[src/rtl/instruction_fetch_queue_pkg.sv]
// Shared definitions for the fetch->decode queue: word widths, the idle
// instruction and the packed {instr, next_pc} entry layout.
package instruction_fetch_queue_pkg;

   localparam int unsigned INSTR_W = 32;
   localparam int unsigned PC_W    = 32;

   localparam logic [INSTR_W-1:0] NOP_WORD = 32'h0000_0000;

   typedef struct packed {
      logic [INSTR_W-1:0] instr;
      logic [PC_W-1:0]    next_pc;
   } fq_entry_t;

endpackage

[src/rtl/instruction_fetch_queue_if.sv]
// Fetch/decode-side signal bundle of the instruction fetch queue; the queue
// itself connects through the slave modport.
interface instruction_fetch_queue_if
   import instruction_fetch_queue_pkg::*;
   #(parameter int unsigned PTR_W = 2);

   logic [INSTR_W-1:0] iInstruction;
   logic [PC_W-1:0]    iNextPC;
   logic               iMemReady;
   logic               iFlush;
   logic               iDecodeStall;
   logic [INSTR_W-1:0] oInstruction;
   logic [PC_W-1:0]    oNextPC;
   logic               oValid;
   logic               oFetchStall;
   logic [PTR_W:0]     oCount;

   modport master (
      output iInstruction, iNextPC, iMemReady, iFlush, iDecodeStall,
      input  oInstruction, oNextPC, oValid, oFetchStall, oCount
   );

   modport slave (
      input  iInstruction, iNextPC, iMemReady, iFlush, iDecodeStall,
      output oInstruction, oNextPC, oValid, oFetchStall, oCount
   );

endinterface

[src/rtl/instruction_fetch_queue_mem.sv]
// DEPTH x entry register array: one synchronous write port, one asynchronous
// read port. Contents are not reset.
module instruction_fetch_queue_mem
   import instruction_fetch_queue_pkg::*;
   #(
      parameter int unsigned DEPTH = 4,
      parameter int unsigned PTR_W = $clog2(DEPTH)
   )
   (
      input  logic             clk,
      input  logic             we,
      input  logic [PTR_W-1:0] waddr,
      input  fq_entry_t        wdata,
      input  logic [PTR_W-1:0] raddr,
      output fq_entry_t        rdata
   );

   fq_entry_t mem [DEPTH];

   always_ff @(posedge clk) begin
      if (we) begin
         mem[waddr] <= wdata;
      end
   end

   assign rdata = mem[raddr];

endmodule

[src/rtl/instruction_fetch_queue.sv]
// FIFO between fetch and decode: captures {instruction, nextPC} while memory is
// ready, presents the oldest entry, back-pressures fetch when full.
module instruction_fetch_queue
   import instruction_fetch_queue_pkg::*;
   #(
      parameter int unsigned        DEPTH    = 4,
      parameter int unsigned        PTR_W    = $clog2(DEPTH),
      parameter logic [INSTR_W-1:0] NOP_WORD = instruction_fetch_queue_pkg::NOP_WORD
   )
   (
      input logic                       iClk,
      input logic                       iReset,
      instruction_fetch_queue_if.slave  q
   );

   localparam logic [PTR_W:0]   FULL_COUNT = (PTR_W+1)'(DEPTH);
   localparam logic [PTR_W:0]   COUNT_ONE  = (PTR_W+1)'(1);
   localparam logic [PTR_W-1:0] PTR_ONE    = PTR_W'(1);

   logic [PTR_W-1:0] wptr;
   logic [PTR_W-1:0] rptr;
   logic [PTR_W:0]   count;
   logic             full;
   logic             empty;
   logic             push;
   logic             pop;
   fq_entry_t        wr_entry;
   fq_entry_t        head;

   assign full  = (count == FULL_COUNT);
   assign empty = (count == '0);
   // Full blocks push even when a pop happens in the same cycle; fetch re-presents.
   assign push  = q.iMemReady & ~full & ~q.iFlush;
   assign pop   = ~empty & ~q.iDecodeStall & ~q.iFlush;

   assign wr_entry.instr   = q.iInstruction;
   assign wr_entry.next_pc = q.iNextPC;

   instruction_fetch_queue_mem #(
      .DEPTH (DEPTH),
      .PTR_W (PTR_W)
   ) u_mem (
      .clk   (iClk),
      .we    (push & ~iReset),
      .waddr (wptr),
      .wdata (wr_entry),
      .raddr (rptr),
      .rdata (head)
   );

   always_ff @(posedge iClk) begin
      if (iReset || q.iFlush) begin
         wptr  <= '0;
         rptr  <= '0;
         count <= '0;
      end else begin
         if (push) begin
            wptr <= wptr + PTR_ONE;
         end
         if (pop) begin
            rptr <= rptr + PTR_ONE;
         end
         case ({push, pop})
            2'b10:   count <= count + COUNT_ONE;
            2'b01:   count <= count - COUNT_ONE;
            default: count <= count;
         endcase
      end
   end

   assign q.oValid       = ~empty;
   assign q.oInstruction = empty ? NOP_WORD : head.instr;
   assign q.oNextPC      = empty ? '0 : head.next_pc;
   assign q.oFetchStall  = full;
   assign q.oCount       = count;

endmodule

[src/flat_wrapper.sv]
// flat-port wrapper written by rule: the top's interface ports become plain ports
module instruction_fetch_queue_flat import instruction_fetch_queue_pkg::*;
#(
      parameter int unsigned        DEPTH    = 4,
      parameter int unsigned        PTR_W    = $clog2(DEPTH),
      parameter logic [INSTR_W-1:0] NOP_WORD = instruction_fetch_queue_pkg::NOP_WORD
   )
  (iClk, iReset, q_iInstruction, q_iNextPC, q_iMemReady, q_iFlush, q_iDecodeStall, q_oInstruction, q_oNextPC, q_oValid, q_oFetchStall, q_oCount);
  instruction_fetch_queue_if #(.PTR_W(PTR_W)) q_i ();
  input logic iClk;
  input logic iReset;
  input wire logic [$bits(q_i.iInstruction)-1:0] q_iInstruction;
  input wire logic [$bits(q_i.iNextPC)-1:0] q_iNextPC;
  input wire logic [$bits(q_i.iMemReady)-1:0] q_iMemReady;
  input wire logic [$bits(q_i.iFlush)-1:0] q_iFlush;
  input wire logic [$bits(q_i.iDecodeStall)-1:0] q_iDecodeStall;
  output wire logic [$bits(q_i.oInstruction)-1:0] q_oInstruction;
  output wire logic [$bits(q_i.oNextPC)-1:0] q_oNextPC;
  output wire logic [$bits(q_i.oValid)-1:0] q_oValid;
  output wire logic [$bits(q_i.oFetchStall)-1:0] q_oFetchStall;
  output wire logic [$bits(q_i.oCount)-1:0] q_oCount;
  assign q_i.iInstruction = q_iInstruction;
  assign q_i.iNextPC = q_iNextPC;
  assign q_i.iMemReady = q_iMemReady;
  assign q_i.iFlush = q_iFlush;
  assign q_i.iDecodeStall = q_iDecodeStall;
  assign q_oInstruction = q_i.oInstruction;
  assign q_oNextPC = q_i.oNextPC;
  assign q_oValid = q_i.oValid;
  assign q_oFetchStall = q_i.oFetchStall;
  assign q_oCount = q_i.oCount;
  instruction_fetch_queue #(.DEPTH(DEPTH), .PTR_W(PTR_W), .NOP_WORD(NOP_WORD)) u_core (.iClk(iClk), .iReset(iReset), .q(q_i));
endmodule
[config.mk]
export PLATFORM = ihp-sg13g2
export DESIGN_NAME = instruction_fetch_queue_flat
export DESIGN_NICKNAME = d
export VERILOG_FILES = /design/src/rtl/instruction_fetch_queue_pkg.sv /design/src/rtl/instruction_fetch_queue_if.sv /design/src/rtl/instruction_fetch_queue_mem.sv /design/src/rtl/instruction_fetch_queue.sv /design/src/flat_wrapper.sv
export SDC_FILE = /design/constraint.sdc
export NUM_CORES = 1
export LEC_CHECK = 0
export BUFFER_PORTS_ARGS = -buffer_cell sg13g2_buf_2
export CORE_MARGIN = 35
export CORE_UTILIZATION = 50
export DETAILED_ROUTE_END_ITERATION = 6
export PLACE_DENSITY_LB_ADDON = 0.05
export RECOVER_POWER = 25
export SKIP_LAST_GASP = 1
export SYNTH_ARGS = -nofsm -noshare
export SYNTH_HDL_FRONTEND = slang
export SYNTH_HIERARCHICAL = 1
export SYNTH_SLANG_ARGS = --single-unit
[constraint.sdc]
create_clock -name iClk -period 1.4 [get_ports iClk]
set_input_delay 0.07 -clock iClk [delete_from_list [all_inputs] [get_ports iClk]]
set_output_delay 0.07 -clock iClk [all_outputs]
set_load 0.005 [all_outputs]
==> flow_metrics.env, run 1 <==
export IMPL_antenna_found_initial=0
export IMPL_critPathArrivalTime_ns=1.24
export IMPL_min_period_over_period_pct=93.3
export IMPL_globalplace_congestion=0.528
export IMPL_cap_violations=0
export IMPL_synth_most_common_cell="dfrbpq_1"
export IMPL_finalClockSkew_ns=0.00472
export IMPL_yosysWarnings=5
export IMPL_syn_area_per_cell_um2=29.9
export IMPL_p_per_area_mw_per_mm2=689
export IMPL_max_freq_mhz=765
export IMPL_cts_made_buffers=42
export IMPL_synth_area_mm2=0.0225
export IMPL_synth_seq_cells=263
export IMPL_dr_pass1_iters=4
export IMPL_portBuffers=137
export IMPL_worst_pin_slew_ns=0.226
export IMPL_drc=0
export IMPL_ios=138
export IMPL_die_area_mm2=0.0797
export IMPL_grt_setup_unrepaired="true"
export IMPL_crit_path_end_kind="primary output"
export IMPL_setup_worst_path_start_class="flip-flop"
export IMPL_cts_tree="done"
export IMPL_vias=7093
export IMPL_ys_flop_type="dfrbpq_1"
export IMPL_final_cells=1312
export IMPL_gr_total_overflow=0
export IMPL_fin_total_pwr_mw=19.7
export IMPL_die_w_um=282
export IMPL_antenna_cells=0
export IMPL_cts_root_buf="buf_8"
export IMPL_period_needed_ns=1.31
export IMPL_drive_gt1_share_pct=19.7
export IMPL_clock_latency_ns=0.30
export IMPL_start_util_pct=51.1
export IMPL_relSlewSlack_pct=91.0
export IMPL_slowest_delay_ns=0.27
export IMPL_postSynthCellCount=753
export IMPL_p_leak_nw=1210
export IMPL_worstPathMaxFanout=8
export IMPL_r2r_slack_ns=0.10
export IMPL_routed_via_density=5.41
export IMPL_status="complete, no violations"
export IMPL_drt_wl_total_mm=39.6
export IMPL_htree_levels=3
export IMPL_cp_cell_sequence="buf_8 -> buf_4 -> mux4_1 -> nor2b_1 -> buf_2"
export IMPL_layout_nets=1375
export IMPL_cpMaxStageDelayCell="mux4_1"
export IMPL_syn_to_final_growth_pct=26.8
export IMPL_ant_nets=0
export IMPL_coreArea_mm2=0.0441
export IMPL_die_y_um=282
export IMPL_well_tap_count=0
export IMPL_ys_top_cells_by_area="dfrbpq_1 (57%), mux2_1 (20%), mux4_1 (11%)"
export IMPL_finalSetupViolCount=0
export IMPL_wl_per_cell_um=30.2
export IMPL_drv_slew=0
export IMPL_yosysUniqueCellTypes=26
export IMPL_clkTransAtPathRegs_ns=0.03
export IMPL_clock_path_buffers=3
export IMPL_globalRouteTotalUtil_pct=6.42
export IMPL_required_ns=1.33
export IMPL_synth_common_cells="dfrbpq_1 (263), mux2_1 (252), nor2b_1 (65), mux4_1 (64), buf_8 (22)"
export IMPL_dp_cells=1191
export IMPL_yosysSeqAreaShare_pct=57.2
export IMPL_utilization_pct=64.7
export IMPL_min_path_type="in2reg"
export IMPL_grt_max_degree=9
export IMPL_grt_pass1_vias=8152
export IMPL_max_vdd_ir_drop_v=0.00742
export IMPL_synth_top_area_cell="dfrbpq_1"
export IMPL_hold_viol=0
export IMPL_hpwl_mm=30.4
export IMPL_std_cell_rows=55
export IMPL_criticalPathCategory="reg2out"
export IMPL_initialDrtViolationCount=244
export IMPL_netlist_area_leader_share_pct=57.2
export IMPL_cts_sinks=263
export IMPL_grt_pass1_wl_mm=60.0
export IMPL_drv_fanout=0
final timing paths:
kind                                                        start                           endpoint  cells after the start
worst min register to register  u_core/u_mem/mem[0][24]$_DFFE_PP_  u_core/u_mem/mem[0][24]$_DFFE_PP_                      1
worst max register to register    u_core/q.oCount[0]$_SDFFE_PP0P_  u_core/u_mem/mem[3][45]$_DFFE_PP_                      9
worst max-delay path                  u_core/rptr[0]$_SDFFE_PP0P_                 q_oInstruction[27]                      5
worst min-delay path                                       iReset    u_core/q.oCount[0]$_SDFFE_PP0P_                      4
flip-flops by register name, summed over array words and instances (netlist names):
name              flops
u_core/q.oCount       3
u_core/wptr           2
u_core/u_mem/mem    256
u_core/rptr           2
layout by cell type (no fill, tap or decap), types with 4 or more instances in the layout:
cell type      Yosys  final
dlygate4sd3_1      0     66
a21oi_1            7      7
buf_8             22     31
nand3_1            6      6
mux2_2             4      4
nand2b_1           5      5
inv_1              4      5
buf_2              8    155
buf_16            18     40
buf_4              3     20
mux2_1           252    252
buf_1              0     36
mux4_1            64     64
nor2_1             8      8
tiehi              2    263
nor2b_1           65     64
dfrbpq_1         263    261
through the flow:
step	instance area, um2	hold slack, ns	setup TNS, ns	setup slack, ns
4_1_cts	28500	0.00674	0	0.000451
3_5_place_dp	25300	0.289	0	0.00676
2_1_floorplan	24400	0.194	0	0.0618
3_3_place_gp	25300	0.291	-0.0445	-0.0135
6_report	28600	0.0367	0	0.0931
5_1_grt	28600	0.0280	-0.287	-0.0253
cell type report:
type,instances,area (um2)
fill,1966,15500
clock inverter,1,5.44
multi-input combinational,431,8130
sequential,263,12900
clock buffer,49,2030
timing repair buffer,299,3550
inverter,6,43.5
tie,263,1910
cells by family (layout without fill, tap and decap cells):
kind of cell	count (synthesis)	count (layout)	share of synthesized area (%)
other	2	263	0.0644
multiplexers	320	320	31.5
AO/OA/AOI/OAI	10	10	0.403
XOR/XNOR	3	3	0.193
flip-flops	263	263	57.2
buffers and inverters	57	355	6.64
AND/OR/NAND/NOR	98	98	4.01
timing repair:
action,4_1_cts,5_1_grt
endpoints found under the hold margin,256,0
setup endpoints to repair,53,255
setup buffers,2,3
hold buffers,66,0
pin swaps,1,0
resized for setup,7,17
power breakdown:
| part | total (mW) | internal [mW] | switching [mW] |
|---|---|---|---|
| Combinational | 1.44 | 1.01 | 0.432 |
| Clock | 6.86 | 4.61 | 2.25 |
| Sequential | 11.4 | 11.1 | 0.243 |
per-layer routing:
metal,vias up,GRT usage (%),wire (um)
Metal5,-,0,0
Metal4,0,0,177
Metal3,35,11.0,18400
Metal2,3169,15.1,21000
Metal1,3889,-,-
critical path, delay by kind of cell, from the launching register on:
kind	cells	cell delay (ns)
and+or+nand+nor	1	0.08
DFF	1	0.22
buffers and inverters	3	0.36
muxes	1	0.27
(Power assumes the default switching activity.)
==> inputs of run 2 (changes only) <==
Settings changed: ABC_AREA set to 1.
==> run 2 against run 1 <==
Net effect: core utilization shrank 0.64 points; clock skew grew 0.0033 ns; clock power up 1%; sequential cell count unchanged; via count increased by 77%; cell area up 18%; wire length grew 43%; synthesized cell count rose by 150%; clock-buffer cell count did not move; fmax shrank 2.0%; non-clock buffer count increased by 117; critical path type unchanged; largest cell class unchanged; highest routed layer unchanged.
==> flow_metrics.env, run 2 <==
export IMPL_regMostFlops="u_core/u_mem/mem"
export IMPL_std_cell_rows=60
export IMPL_drv_slew=0
export IMPL_cts_sinks=263
export IMPL_cts_root_buf="buf_8"
export IMPL_htree_levels=3
export IMPL_layout_commonest_cell="nand2_1"
export IMPL_min_period_over_period_pct=95.3
export IMPL_syn_area_per_cell_um2=14.4
export IMPL_drc=0
export IMPL_hold_viol=0
export IMPL_worst_pin_slew_ns=0.236
export IMPL_clock_path_buffers=3
export IMPL_cp_cell_sequence="buf_8 -> buf_8 -> buf_8 -> nand2_1 -> nand2_1 -> nor2b_1 -> nor2_1 -> nor2b_1 -> buf_2"
export IMPL_antenna_found_initial=0
export IMPL_cts_tree="done"
export IMPL_postSynthCellCount=1858
export IMPL_initialDrtViolationCount=466
export IMPL_ios=138
export IMPL_layout_common_cells="nand2_1 (1,015), tiehi (263), dfrbpq_1 (260), buf_2 (170), nor2b_1 (168)"
export IMPL_nFillCells=2784
export IMPL_cap_violations=0
export IMPL_globalplace_congestion=0.512
export IMPL_grt_setup_unrepaired="true"
export IMPL_worst_path_most_repeated_cell="buf_8"
export IMPL_yosysSeqAreaShare_pct=48.1
export IMPL_min_path_cells=5
export IMPL_setup_worst_path_start_class="flip-flop"
export IMPL_yosysUniqueCellTypes=23
export IMPL_cts_made_buffers=42
export IMPL_critPathArrivalTime_ns=1.26
export IMPL_r2r_slack_ns=0.10
export IMPL_synth_seq_cells=263
export IMPL_gr_total_overflow=0
export IMPL_clkTransAtPathRegs_ns=0.03
export IMPL_r2r_cells=11
export IMPL_criticalPathCategory="reg2out"
export IMPL_synth_common_cells="nand2_1 (1,033), dfrbpq_1 (263), nor2b_1 (196), nand3_1 (135), nor2_1 (70)"
export IMPL_synth_most_common_cell="nand2_1"
export IMPL_routed_via_density=5.08
export IMPL_yosysWarnings=5
export IMPL_cp_buffers_inverters=4
export IMPL_required_ns=1.33
export IMPL_worstPathMaxFanout=8
export IMPL_slowest_delay_ns=0.25
export IMPL_grt_pass1_wl_mm=86.2
export IMPL_well_tap_count=0
export IMPL_ys_top_cells_by_area="dfrbpq_1 (48%), nand2_1 (28%), nor2b_1 (6.6%)"
export IMPL_layout_nets=2527
export IMPL_portBuffers=137
export IMPL_hpwl_mm=43.2
export IMPL_worstSetupPathDepth=9
export IMPL_clock_latency_ns=0.31
export IMPL_die_area_mm2=0.0909
export IMPL_p_leak_nw=1380
export IMPL_critPathTopFamily="buffers and inverters"
export IMPL_ys_flop_type="dfrbpq_1"
export IMPL_metal3WireLength_mm=24.7
export IMPL_whs_ns=0.0817
export IMPL_syn_to_final_growth_pct=25.5
export IMPL_antenna_cells=0
export IMPL_wl_per_cell_um=23.1
export IMPL_wl_metal2_mm=30.8
export IMPL_crit_path_end_kind="primary output"
export IMPL_start_util_pct=51.1
export IMPL_grt_max_degree=9
export IMPL_p_per_area_mw_per_mm2=586
export IMPL_finalSetupViolCount=0
export IMPL_max_vdd_ir_drop_v=0.0420
export IMPL_synth_area_mm2=0.0268
export IMPL_die_y_um=302
export IMPL_cpMaxStageDelayCell="dfrbpq_2"
export IMPL_globalRouteTotalUtil_pct=8.00
export IMPL_min_path_type="in2reg"
export IMPL_relSlewSlack_pct=90.6
export IMPL_netlist_area_leader_share_pct=48.1
export IMPL_drive_gt1_share_pct=15.7
export IMPL_largest_reg_flops=256
export IMPL_synth_top_area_cell="dfrbpq_1"
export IMPL_drt_wl_total_mm=56.9
export IMPL_dr_pass1_iters=5
export IMPL_grt_pass1_vias=12800
export IMPL_ant_nets=0
export IMPL_finalClockSkew_ns=0.00799
export IMPL_max_freq_mhz=750
export IMPL_die_w_um=302
export IMPL_drv_fanout=0
export IMPL_utilization_pct=64.1
export IMPL_status="complete, no violations"
export IMPL_vias=12500
export IMPL_wl_metal4_mm=1.34
export IMPL_period_needed_ns=1.33
export IMPL_coreArea_mm2=0.0525
run 2: logic make-up after synthesis:
kind of cell / after synthesis / synth area share, %
compound gates: 3 / 0.102
flops: 263 / 48.1
buf+inv: 137 / 9.95
xor+xnor: 1 / 0.0542
simple gates: 1452 / 41.8
other cells: 2 / 0.0542
run 2: layout make-up:
| type | count | area (um2) | area share (%) |
|---|---|---|---|
| flip-flops and latches | 263 | 12900 | 38.3 |
| multi-input cells | 1456 | 11500 | 34.1 |
| repair buffers | 416 | 5190 | 15.4 |
| clock buffers | 49 | 2030 | 6.02 |
| tie cells | 263 | 1910 | 5.67 |
| inverters | 16 | 132 | 0.394 |
| clock inverters | 1 | 5.44 | 0.0162 |
run 2: worst register-to-register path, stage delays in order (launching register included):
cell	delay, ns
dfrbpq_1	0.21
nor2_2	0.07
nand2_2	0.06
nand2_2	0.06
nor2_2	0.07
buf_8	0.09
nand2_2	0.06
nor2_2	0.11
buf_8	0.11
buf_1	0.18
nand2_1	0.10
nand2_1	0.05
run 2: what timing repair did:
| action | CTS | global route |
|---|---|---|
| setup buffers | 0 | 9 |
| pin swaps | 1 | 19 |
| gates resized for setup | 60 | 144 |
| hold endpoints to repair | 258 | 0 |
| hold buffers | 66 | 0 |
| endpoints found under the setup margin | 78 | 262 |
run 2: through the flow:
stage / cell area [um2] / total power, mW / cells / setup TNS (ns) / worst slack [ns]
finish: 33600 / 19.7 / 2464 / 0 / 0.0664
global route: 33600 / 20.2 / 2464 / -0.278 / -0.0409
CTS: 32700 / 19.7 / 2455 / -0.0360 / -0.0193
detailed placement: 29300 / 12.6 / 2339 / -0.347 / -0.0544
global placement: 29300 / 12.6 / 2338 / 0 / 0.0512
floorplan: 28700 / 12.2 / 2119 / 0 / 0.218
run 2: layer usage:
metal	global-route usage [%]	part of all wire [%]
Metal5	0	0
Metal2	19.6	54
Metal4	0.141	2.4
Metal3	12.9	44
run 2: final timing paths:
path | startpoint | end
setup / recovery | u_core/rptr[0]$_SDFFE_PP0P_ | q_oInstruction[20]
hold / removal | q_iMemReady | u_core/wptr[0]$_SDFFE_PP0P_
setup reg to reg | u_core/q.oCount[1]$_SDFFE_PP0P_ | u_core/u_mem/mem[3][37]$_DFFE_PP_
hold reg to reg | u_core/u_mem/mem[0][38]$_DFFE_PP_ | u_core/u_mem/mem[0][38]$_DFFE_PP_
run 2: report_power, final:
| group | switching [mW] | internal (mW) |
|---|---|---|
| clock network | 2.36 | 4.61 |
| registers | 0.221 | 11.0 |
| logic | 0.670 | 0.838 |
==> inputs of run 3 (changes only) <==
Settings changed: PLACE_DENSITY set to 0.73, PLACE_DENSITY_LB_ADDON 0.05 to not set.
Clock period 1.4 ns to 1.2 ns, I/O delays scaled along.
==> run 3 against run 2 <==
Net effect: critical endpoint is now q_oNextPC[3]; wire length is 3.5% higher; worst hold slack worse by 0.049 ns; register-to-register slack worse by 0.16 ns; combinational power up 31%; the run now ends with negative setup slack unresolved; core utilization increased by 4.4 points; die area stayed put; critical path depth stayed put; via count grew 4.0%; largest power group unchanged; global-route usage increased by 0.083 points.
==> flow_metrics.env, run 3 (same netlist as run 2, synthesis figures left out) <==
export IMPL_criticalPathCategory="reg2out"
export IMPL_routed_via_density=5.18
export IMPL_std_cell_rows=60
export IMPL_wl_per_cell_um=23.4
export IMPL_cp_buffers_inverters=5
export IMPL_ios=138
export IMPL_final_cells=2512
export IMPL_critPathTopFamily="buffers and inverters"
export IMPL_min_path_type="in2reg"
export IMPL_worst_pin_slew_ns=0.226
export IMPL_grt_max_degree=9
export IMPL_gr_total_overflow=0
export IMPL_setup_worst_path_start_class="flip-flop"
export IMPL_period_needed_ns=1.32
export IMPL_p_per_area_mw_per_mm2=645
export IMPL_globalplace_congestion=0.515
export IMPL_power_share_sequential_pct=56.7
export IMPL_clkTransAtPathRegs_ns=0.03
export IMPL_worstPathMaxFanout=8
export IMPL_die_w_um=302
export IMPL_dp_cells=2356
export IMPL_p_clk_share_pct=34.8
export IMPL_ant_nets=0
export IMPL_layout_common_cells="nand2_1 (959), tiehi (263), dfrbpq_1 (260), buf_2 (185), nor2b_1 (143)"
export IMPL_fin_total_pwr_mw=23.2
export IMPL_cp_cell_sequence="inv_4 -> buf_16 -> buf_16 -> buf_2 -> nand2_2 -> nor2b_2 -> nor2_2 -> nor2b_2 -> buf_2"
export IMPL_max_vdd_ir_drop_v=0.0206
export IMPL_grt_pass1_vias=12900
export IMPL_portBuffers=137
export IMPL_drc=0
export IMPL_p_int_mw=19.4
export IMPL_cap_violations=0
export IMPL_max_freq_mhz=758
export IMPL_htree_levels=3
export IMPL_layout_commonest_cell="nand2_1"
export IMPL_cts_sinks=263
export IMPL_grt_pass1_wl_mm=87.2
export IMPL_clock_path_buffers=3
export IMPL_globalRouteTotalUtil_pct=8.08
export IMPL_finalWorstSetupSlack_ns=-0.119
export IMPL_drv_slew=0
export IMPL_largest_reg_flops=256
export IMPL_slowest_delay_ns=0.22
export IMPL_well_tap_count=0
export IMPL_relSlewSlack_pct=91.0
export IMPL_hold_viol=0
export IMPL_crit_path_end_kind="primary output"
export IMPL_whs_ns=0.0323
export IMPL_finalClockSkew_ns=0.00780
export IMPL_utilization_pct=68.5
export IMPL_p_leak_nw=1330
export IMPL_drv_fanout=0
export IMPL_dr_pass1_iters=5
export IMPL_regMostFlops="u_core/u_mem/mem"
export IMPL_drt_wl_total_mm=58.8
export IMPL_combPwrFrac_pct=8.5
export IMPL_antenna_found_initial=0
export IMPL_critPathArrivalTime_ns=1.26
export IMPL_cpMaxStageDelayCell="dfrbpq_2"
export IMPL_clock_latency_ns=0.31
export IMPL_finalSetupViolCount=91
export IMPL_die_y_um=302
export IMPL_swShare_pct=16.6
export IMPL_required_ns=1.14
export IMPL_initialDrtViolationCount=717
export IMPL_cts_root_buf="buf_8"
export IMPL_min_period_over_period_pct=110
export IMPL_cts_made_buffers=42
export IMPL_vias=13000
export IMPL_die_area_mm2=0.0909
export IMPL_violations="negative setup slack"
export IMPL_p_switching_mw=3.84
export IMPL_coreArea_mm2=0.0525
export IMPL_cts_tree="done"
export IMPL_drive_gt1_share_pct=22.1
export IMPL_antenna_cells=0
export IMPL_start_util_pct=51.1
export IMPL_layout_nets=2575
export IMPL_syn_to_final_growth_pct=34.2
export IMPL_status="finished with violations"
export IMPL_hpwl_mm=43.4
export IMPL_grt_setup_unrepaired="true"
## run 3: changes by cell type in the layout (fill, tap and decap cells not counted), sizes merged
cell	delta
buf	+50
dlygate4sd3	-2
## run 3: final cells by class
class	count	area [um2]
flip-flops and latches	263	12900
clock buffers	49	2030
repair buffers	464	7180
clock inverters	1	5.44
multi-input cells	1456	11800
inverters	16	125
fillers	2497	16500
tie cells	263	1910
## run 3: per-layer routing
layer	up-vias	track usage (%)	routed length, um
Metal5	-	0	0
Metal4	0	0.0938	2180
Metal3	327	12.2	23800
Metal2	5762	20.9	32800
Metal1	6935	-	-
## run 3: power by group through the flow
stage | clock, mW | sequential, mW | combinational [mW]
3_3_place_gp | 0 | 13.2 | 1.50
3_5_place_dp | 0 | 13.2 | 1.53
2_1_floorplan | 0 | 13.1 | 1.14
6_report | 8.06 | 13.2 | 1.98
4_1_cts | 8.10 | 13.1 | 1.77
5_1_grt | 8.42 | 13.2 | 2.16
## run 3: worst register-to-register path: cells and delay by family (launching register included)
family                 cells  stage delay [ns]
buffers and inverters      5             0.44
flip-flops                 1             0.20
AND/OR/NAND/NOR            7             0.49
## run 3: through the flow
step | worst slack (ns) | setup TNS [ns] | cell area, um2
floorplan | 0.0176 | 0 | 28700
global placement | -0.00481 | -0.0249 | 29900
detailed placement | -0.0383 | -0.695 | 29900
finish | -0.119 | -4.78 | 36000
CTS | -0.122 | -6.13 | 34200
global route | -0.229 | -29.09 | 36000
## run 3: timing repair
action	4_1_cts	5_1_grt
pin swaps	32	61
hold buffers	64	0
hold endpoints to repair	256	0
gates resized for setup	185	216
endpoints found under the setup margin	156	298
setup buffers	13	33
## run 3: worst paths after layout
check             depth (start not counted)  slack, ns                              start                                end
hold reg to reg                           2       0.28  u_core/u_mem/mem[0][24]$_DFFE_PP_  u_core/u_mem/mem[0][24]$_DFFE_PP_
hold / removal                            5       0.03                             iReset    u_core/q.oCount[2]$_SDFFE_PP0P_
setup / recovery                          9      -0.12        u_core/rptr[0]$_SDFFE_PP0P_                       q_oNextPC[3]
setup reg to reg                         12      -0.06    u_core/q.oCount[0]$_SDFFE_PP0P_  u_core/u_mem/mem[2][18]$_DFFE_PP_
